[config.mk]
export PLATFORM = asap7
export DESIGN_NAME = uart_tx_arbiter
export DESIGN_NICKNAME = d
export VERILOG_FILES = /design/src/rtl/uart_tx_arbiter.sv
export SDC_FILE = /design/constraint.sdc
export NUM_CORES = 1
export LEC_CHECK = 0
export BUFFER_PORTS_ARGS = -buffer_cell BUFx2_ASAP7_75t_R
export CAP_MARGIN = 5
export CORE_UTILIZATION = 30
export CORNER = TC
export DETAILED_ROUTE_END_ITERATION = 12
export REMOVE_ABC_BUFFERS = 1
export SLEW_MARGIN = 20
export SYNTH_ARGS = -nofsm -noshare
export SYNTH_HDL_FRONTEND = slang
export SYNTH_HIERARCHICAL = 1
export SYNTH_MINIMUM_KEEP_SIZE = 0
export SYNTH_SLANG_ARGS = --single-unit
[constraint.sdc]
# times in ps, capacitances in fF
create_clock -name clock -period 490 [get_ports clock]
set_clock_uncertainty 10 [all_clocks]
set_input_delay 24.5 -clock clock [delete_from_list [all_inputs] [get_ports clock]]
set_output_delay 24.5 -clock clock [all_outputs]
set_load 0.5 [all_outputs]
[src/rtl/uart_tx_arbiter.sv]
// Round-robin scheduler that shares one UART transmitter among NUM_REQ byte
// producers, issuing one send strobe per frame and holding off until the line is free.

module uart_tx_arb_lane (
    input  logic       sel,
    input  logic [7:0] data,
    output logic [7:0] data_masked
);
    assign data_masked = sel ? data : 8'h00;
endmodule

module uart_tx_arbiter #(
    parameter  int NUM_REQ      = 4,
    parameter  int CLKS_PER_BIT = 16,
    parameter  int FRAME_BITS   = 10,
    parameter  int GAP_CYCLES   = 0,
    localparam int ID_W         = (NUM_REQ > 1) ? $clog2(NUM_REQ) : 1
) (
    input  logic                   clock,
    input  logic                   reset,
    input  logic [NUM_REQ-1:0]     req,
    input  logic [NUM_REQ*8-1:0]   req_data,
    output logic [NUM_REQ-1:0]     ack,
    output logic                   tx_send,
    output logic [7:0]             tx_data,
    output logic                   busy,
    output logic [ID_W-1:0]        grant_id
);
    localparam int FRAME_CYCLES = CLKS_PER_BIT * FRAME_BITS;
    localparam int TOTAL        = FRAME_CYCLES + GAP_CYCLES;
    localparam int CNT_W        = (TOTAL > 1) ? $clog2(TOTAL) : 1;

    typedef enum logic [1:0] {IDLE, SEND, WAIT} state_t;

    state_t                   state, state_n;
    logic [ID_W-1:0]          ptr, ptr_n;
    logic [CNT_W-1:0]         cnt, cnt_n;
    logic [NUM_REQ-1:0]       ack_n;
    logic                     send_n, busy_n;
    logic [7:0]               data_n;
    logic [ID_W-1:0]          gid_n;

    logic                     win_found;
    logic [ID_W-1:0]          win_idx;
    logic [NUM_REQ-1:0]       win_oh;
    logic [NUM_REQ-1:0][7:0]  req_bytes, masked;
    logic [7:0]               sel_data;

    assign req_bytes = req_data;

    // First set request at or after ptr, wrapping; the last winner ends up lowest priority.
    always_comb begin
        win_found = 1'b0;
        win_idx   = '0;
        for (int i = 0; i < NUM_REQ; i++) begin
            int idx;
            idx = int'(ptr) + i;
            if (idx >= NUM_REQ) idx = idx - NUM_REQ;
            if (!win_found && req[idx]) begin
                win_found = 1'b1;
                win_idx   = ID_W'(idx);
            end
        end
    end

    assign win_oh = NUM_REQ'(1) << win_idx;

    uart_tx_arb_lane u_lane [NUM_REQ-1:0] (
        .sel         (win_oh),
        .data        (req_bytes),
        .data_masked (masked)
    );

    always_comb begin
        sel_data = 8'h00;
        for (int i = 0; i < NUM_REQ; i++) sel_data = sel_data | masked[i];
    end

    always_comb begin
        state_n = state;
        ptr_n   = ptr;
        cnt_n   = cnt;
        ack_n   = '0;
        send_n  = 1'b0;
        data_n  = tx_data;
        gid_n   = grant_id;
        case (state)
            IDLE: begin
                if (win_found) begin
                    send_n  = 1'b1;
                    ack_n   = win_oh;
                    data_n  = sel_data;
                    gid_n   = win_idx;
                    ptr_n   = (win_idx == ID_W'(NUM_REQ - 1)) ? '0 : win_idx + 1'b1;
                    cnt_n   = '0;
                    state_n = SEND;
                end
            end
            SEND: begin
                cnt_n   = CNT_W'(1);
                state_n = WAIT;
            end
            WAIT: begin
                if (cnt == CNT_W'(TOTAL - 1)) begin
                    cnt_n   = '0;
                    state_n = IDLE;
                end else begin
                    cnt_n = cnt + 1'b1;
                end
            end
            default: state_n = IDLE;
        endcase
        busy_n = (state_n != IDLE);
    end

    always_ff @(posedge clock or posedge reset) begin
        if (reset) begin
            state    <= IDLE;
            ptr      <= '0;
            cnt      <= '0;
            ack      <= '0;
            tx_send  <= 1'b0;
            tx_data  <= 8'h00;
            busy     <= 1'b0;
            grant_id <= '0;
        end else begin
            state    <= state_n;
            ptr      <= ptr_n;
            cnt      <= cnt_n;
            ack      <= ack_n;
            tx_send  <= send_n;
            tx_data  <= data_n;
            busy     <= busy_n;
            grant_id <= gid_n;
        end
    end
endmodule

==> results.toml, run 1 <==
[critical_path]
critical_path_class = "reg2reg"
cp_max_fo = 9
start_kind = "register"
startpoint = "ptr[1]$_DFFE_PP0P_"
cp.arrival_ps = 358
r2r_setup_slack_ps = 174
reg2reg_depth = 7
rr_endpoint = "tx_data[3]$_DFFE_PP0P_"
cp_data_required_time_ps = 532
r2r-start = "ptr[1]$_DFFE_PP0P_"
cp-endpoint = "tx_data[3]$_DFFE_PP0P_"
setup.worst_path.end_class = "register"

[final_layout]
stdcell_count = 326
antenna_cells = 0
final_core_util = 0.406
area_growth_pct = 30.7
layout.nets = 301
final_cell_mix = "61 x BUFx2, 41 x AND2x2, 28 x INVx1"
mostFrequentLayoutCell = "BUFx2"
drive_above_1_share = 0.473

[clock_tree]
cts_made_buffers = 3
cts_buffer_depth = 2
insertion_delay_ps = 51
cts_tree = "built"
path_clk_slew_ps = 45
cts_resized = 0
cts.htree.levels = 1
clock-root-buffer = "BUFx2"
clock-sinks = 27

[logic_synthesis]
synth_cells = 178
yosys.cell_types.count = 30
synth_warnings = 36
synth_seq_cells = 27
ys_seq_area_frac = 0.433
syn_area_per_cell_um2 = 0.133
synth_ff_type = "DFFASRHQNx1"
async_flop_share = 1.00
synth_area_um2 = 23.6

[min_path]
hold_class = "in2reg"
min_from = "req[3]"

[power_and_ir_drop]
clkPwrFrac = 0.087
p_switching_mw = 0.122
power_frac_comb = 0.550
vdd_drop_max_uv = 1760
pwr-share-seq = 0.364
power_switching_share = 0.381
p_leak_nw = 21.1
power_density_nw_per_um2 = 10300
internal_power_mw = 0.198

[sta]
rsz0062_at_grt = "false"
min_period_ps = 316
setup_viol = 0
finalCritPeriodShare = 0.645
fmax_mhz = 3160
drv_slew = 0
whs_ps = 11.8
relSlewSlack = 0.700
worstMarginPinSlew_ps = 96.2
setup_tns_ps = 0
hold_viol = 0

[global_route]
grt_pass1_wl_um = 795
overflow = 0
grt_pass1_vias = 1679
grt_max_degree = 28
grt_use_total = 0.0507

[drt]
vias = 1831
drcViolationCount = 0
drt_iter0_drc = 58
wl_m2_um = 201
dr.pass1.iters = 3
routed_via_density = 5.62
wirelength_um = 494
wl_m4_um = 65
wl_m3_um = 215
wire_per_inst_um = 1.52
antenna_left = 0

[place]
port_buffers = 53
dp_cells = 316
gp_congestion = 0.535
place_hpwl_um = 389

[floorplanning]
core_um2 = 76.0
die_x_um = 10.9
dieArea_um2 = 118
initial_core_util = 0.311
die_y_um = 10.9
rows = 32
pin_count = 54

[job]
cap_violations = 0

[outcome]
status = "complete, no violations"
## registers in the layout, indices dropped and copies added, names as in the netlist
name and flops:
cnt 8, tx_data 8, ack 4, grant_id 2, ptr 2, busy 1
state 1, tx_send 1
## cell usage after synthesis, drive strengths merged, types with 2 or more instances
cell,count,share of area
AND2,41,0.15
INV,29,0.054
DFFASRHQN,27,0.43
AO21,15,0.055
OA21,11,0.047
OR5,9,0.044
OAI21,6,0.030
BUF,5,0.020
NAND2,5,0.018
OR2,4,0.015
AND3,3,0.011
NOR2,3,0.011
OR3,3,0.011
AND4,2,0.0086
AO32,2,0.0099
AOI21,2,0.0099
OR4,2,0.0092
## metal layers
metal	global-route usage	share of wire	vias up
M7	0	0	-
M6	0	0	0
M5	0.0111	0.020	0
M4	0.0381	0.13	18
M3	0.0895	0.44	94
M2	0.112	0.41	984
M1	-	-	735
## worst max-delay path, stage by stage, from the launching register on
cell and delay (ps):
DFFASRHQNx1 79, AND2x2 30, AO21x1 25, AO221x1 42, AND2x2 38, AND2x2 26
OR5x1 46, OA21x2 20
## kinds of logic (layout without fill, tap and decap cells)
| family | count (synthesis) | count (layout) | share of synthesized area |
|---|---|---|---|
| buffers and inverters | 34 | 92 | 0.0746 |
| DFF | 27 | 27 | 0.433 |
| AOI/OAI and AO/OA | 42 | 42 | 0.191 |
| and+or+nand+nor | 74 | 74 | 0.300 |
| other | 1 | 27 | 0.00185 |
## power groups by stage
stage               registers (mW)  logic, mW  clock network (mW)
global placement             0.118      0.176                   0
floorplan                    0.116      0.137                   0
detailed placement           0.118      0.177                   0
CTS                          0.116      0.177              0.0285
global route                 0.118      0.187              0.0305
finish                       0.116      0.176              0.0276
## per-stage QoR
step	cell area, µm²	total power [mW]	worst slack, ps
floorplan	24.3	0.253	195
global placement	30.0	0.295	181
detailed placement	30.0	0.296	179
CTS	30.3	0.322	174
global route	30.9	0.336	163
finish	30.9	0.319	174
## area by class of cell
class                           count  area (µm²)
Inverter                           29        1.28
Sequential cell                    27        10.2
Fill cell                         427        45.1
Multi-Input combinational cell    116        11.6
Timing Repair Buffer               59        4.45
Tie cell                           27        1.18
Clock buffer                        4       0.292
Tap cell                           64        1.87
## worst min path at each step
stage	end	slack, ps	cells past startpoint
final	cnt[0]$_DFFE_PP0P_	12	4
after global routing	cnt[0]$_DFFE_PP0P_	10	4
after global placement	grant_id[0]$_DFFE_PP0P_	60	2
after floorplan	ack[0]$_DFF_PP0_	46	1
after CTS	cnt[0]$_DFFE_PP0P_	11	4
after detailed placement	grant_id[0]$_DFFE_PP0P_	61	2
## what timing repair did
item | in CTS | in global routing
endpoints found under the setup margin | 0 | 0
setup buffers | 0 | 0
hold buffers | 0 | 4
endpoints found under the hold margin | 0 | 7
(Power assumes the default switching activity.)
==> run 2: changes to the inputs <==
Clock period 490 ps to 290 ps, I/O delays scaled along.
==> run 2 against run 1 <==
The flow now finishes with violations (negative setup slack). Routed wire length increased by 1.4%. Global-route usage increased by 0.17 points. Cell count increased by 3.7%. Sequential share of layout area decreased by 1.2 points. Non-clock buffer count increased by 11.
==> results.toml, run 2 (synthesized netlist as in run 1, its figures left out) <==
[clock_tree]
insertion_delay_ps = 51
cts_buffer_depth = 2
cts_made_buffers = 3
cts_tree = "built"
cts.htree.levels = 1
clock-sinks = 27
clock-root-buffer = "BUFx2"
path_clk_slew_ps = 44

[final_layout]
mostFrequentLayoutCell = "BUFx2"
top_regs = "cnt: 8 flops, tx_data: 8 flops, ack: 4 flops"
area_growth_pct = 35.4
antenna_cells = 0
drive_above_1_share = 0.496
final_area_um2 = 32.0
layout.nets = 313
final_cell_mix = "60 x BUFx2, 39 x AND2x2, 28 x INVx1"
final_core_util = 0.421

[sta]
relSlewSlack = 0.745
worstMarginPinSlew_ps = 81.5
worst_slack_ps = -12.2
drv_slew = 0
rsz0062_at_grt = "true"
min_period_ps = 302
finalCritPeriodShare = 1.04
hold_viol = 0
setup_viol = 8
whs_ps = 2.75
fmax_mhz = 3310

[floorplanning]
dieArea_um2 = 118
pin_count = 54
die_y_um = 10.9
core_um2 = 76.0
rows = 32
initial_core_util = 0.311
die_x_um = 10.9

[critical_path]
slowest_stage = "DFFASRHQNx1"
cp_max_fo = 5
reg2reg_depth = 8
crit_buf_inv = 1
rr_endpoint = "tx_data[2]$_DFFE_PP0P_"
r2r_setup_slack_ps = -12
slowest_delay_ps = 79
cp.arrival_ps = 347
r2r-start = "ptr[1]$_DFFE_PP0P_"
crit_top_cell = "AND2x2"
crit_chain = "AND2x2 > AO21x1 > AOI221x1 > BUFx3 > NOR2x2 > AND2x2 > OR5x1 > OA21x2"
cp_top_family = "simple AND/OR/NAND/NOR gates"
setup.worst_path.end_class = "register"
start_kind = "register"
cp_data_required_time_ps = 335
critical_path_class = "reg2reg"

[place]
place_ws_ps = -16.4
place_hpwl_um = 392
gp_congestion = 0.529
port_buffers = 53
dpl_cell_area_um2 = 31.0

[power_and_ir_drop]
power_density_nw_per_um2 = 18000
clkPwrFrac = 0.080
vdd_drop_max_uv = 3390
internal_power_mw = 0.360
power_switching_share = 0.375
p_switching_mw = 0.216
power_frac_comb = 0.596
total_power_mw = 0.575
p_leak_nw = 22.7
pwr-share-seq = 0.324

[global_route]
grt_max_degree = 28
grt_use_total = 0.0524
grt_pass1_vias = 1837
grt_pass1_wl_um = 824
overflow = 0

[min_path]
holdPathStages = 4
hold_class = "in2reg"
min_to = "cnt[0]$_DFFE_PP0P_"
min_from = "req[1]"

[drt]
wl_m2_um = 199
wirelength_um = 501
wl_m4_um = 71
wl_m3_um = 223
drt_iter0_drc = 22
drcViolationCount = 0
antenna_left = 0
wire_per_inst_um = 1.48
routed_via_density = 5.42
dr.pass1.iters = 3
vias = 1833

[outcome]
status = "finished, violations left"
violations = "negative setup slack"

[job]
cap_violations = 0
## run 2: cell count changes in the layout (fill, tap and decap cells not counted)
cell | before | now
BUFx3 | 0 | 14
AND2x2 | 41 | 39
AND2x4 | 0 | 2
BUFx6f | 2 | 0
BUFx2 | 61 | 60
NOR2x2 | 0 | 1
## run 2: tightest hold or removal path: stages
cell and delay (ps):
BUFx2 16, OR4x2 25, OAI21x1 11, AO21x1 19
## run 2: layer usage
layer	track usage	part of all wire
M6	0	0
M3	0.0977	0.45
M4	0.0388	0.14
M2	0.113	0.40
M5	0.00764	0.014
M7	0	0
## run 2: worst max path at each step
stage,startpoint,end,depth (start not counted)
6_report,ptr[1]$_DFFE_PP0P_,tx_data[2]$_DFFE_PP0P_,8
5_1_grt,ptr[1]$_DFFE_PP0P_,tx_data[6]$_DFFE_PP0P_,8
4_1_cts,ptr[1]$_DFFE_PP0P_,tx_data[6]$_DFFE_PP0P_,7
3_5_place_dp,ptr[1]$_DFFE_PP0P_,tx_data[2]$_DFFE_PP0P_,7
3_3_place_gp,ptr[1]$_DFFE_PP0P_,tx_data[6]$_DFFE_PP0P_,7
2_1_floorplan,ptr[1]$_DFFE_PP0P_,tx_data[0]$_DFFE_PP0P_,7
## run 2: area by class of cell
class                   count  area [µm²]
inverters                  29        1.28
clock buffers               4       0.292
flip-flops and latches     27        10.2
fillers                   426        44.0
well taps                  64        1.87
multi-input cells         117        11.9
repair buffers             70        5.31
tie cells                  27        1.18
## run 2: stage by stage
step / TNS (ps) / instances
floorplan: -38.2 / 199
global placement: -101 / 327
detailed placement: -125 / 327
CTS: -78.7 / 339
global route: -152 / 338
finish: -77.9 / 338
## run 2: power groups by stage
stage          Combinational, mW  Sequential [mW]  Clock [mW]
2_1_floorplan              0.231            0.196           0
3_3_place_gp               0.329            0.191           0
3_5_place_dp               0.330            0.190           0
4_1_cts                    0.349            0.187      0.0483
5_1_grt                    0.363            0.189      0.0503
6_report                   0.343            0.186      0.0463
## run 2: timing repair
action	4_1_cts	5_1_grt
endpoints found under the setup margin	8	9
hold endpoints to repair	28	0
setup buffers	4	0
pin swaps	6	2
gates resized for setup	3	0
cloned	1	0
hold buffers	3	0
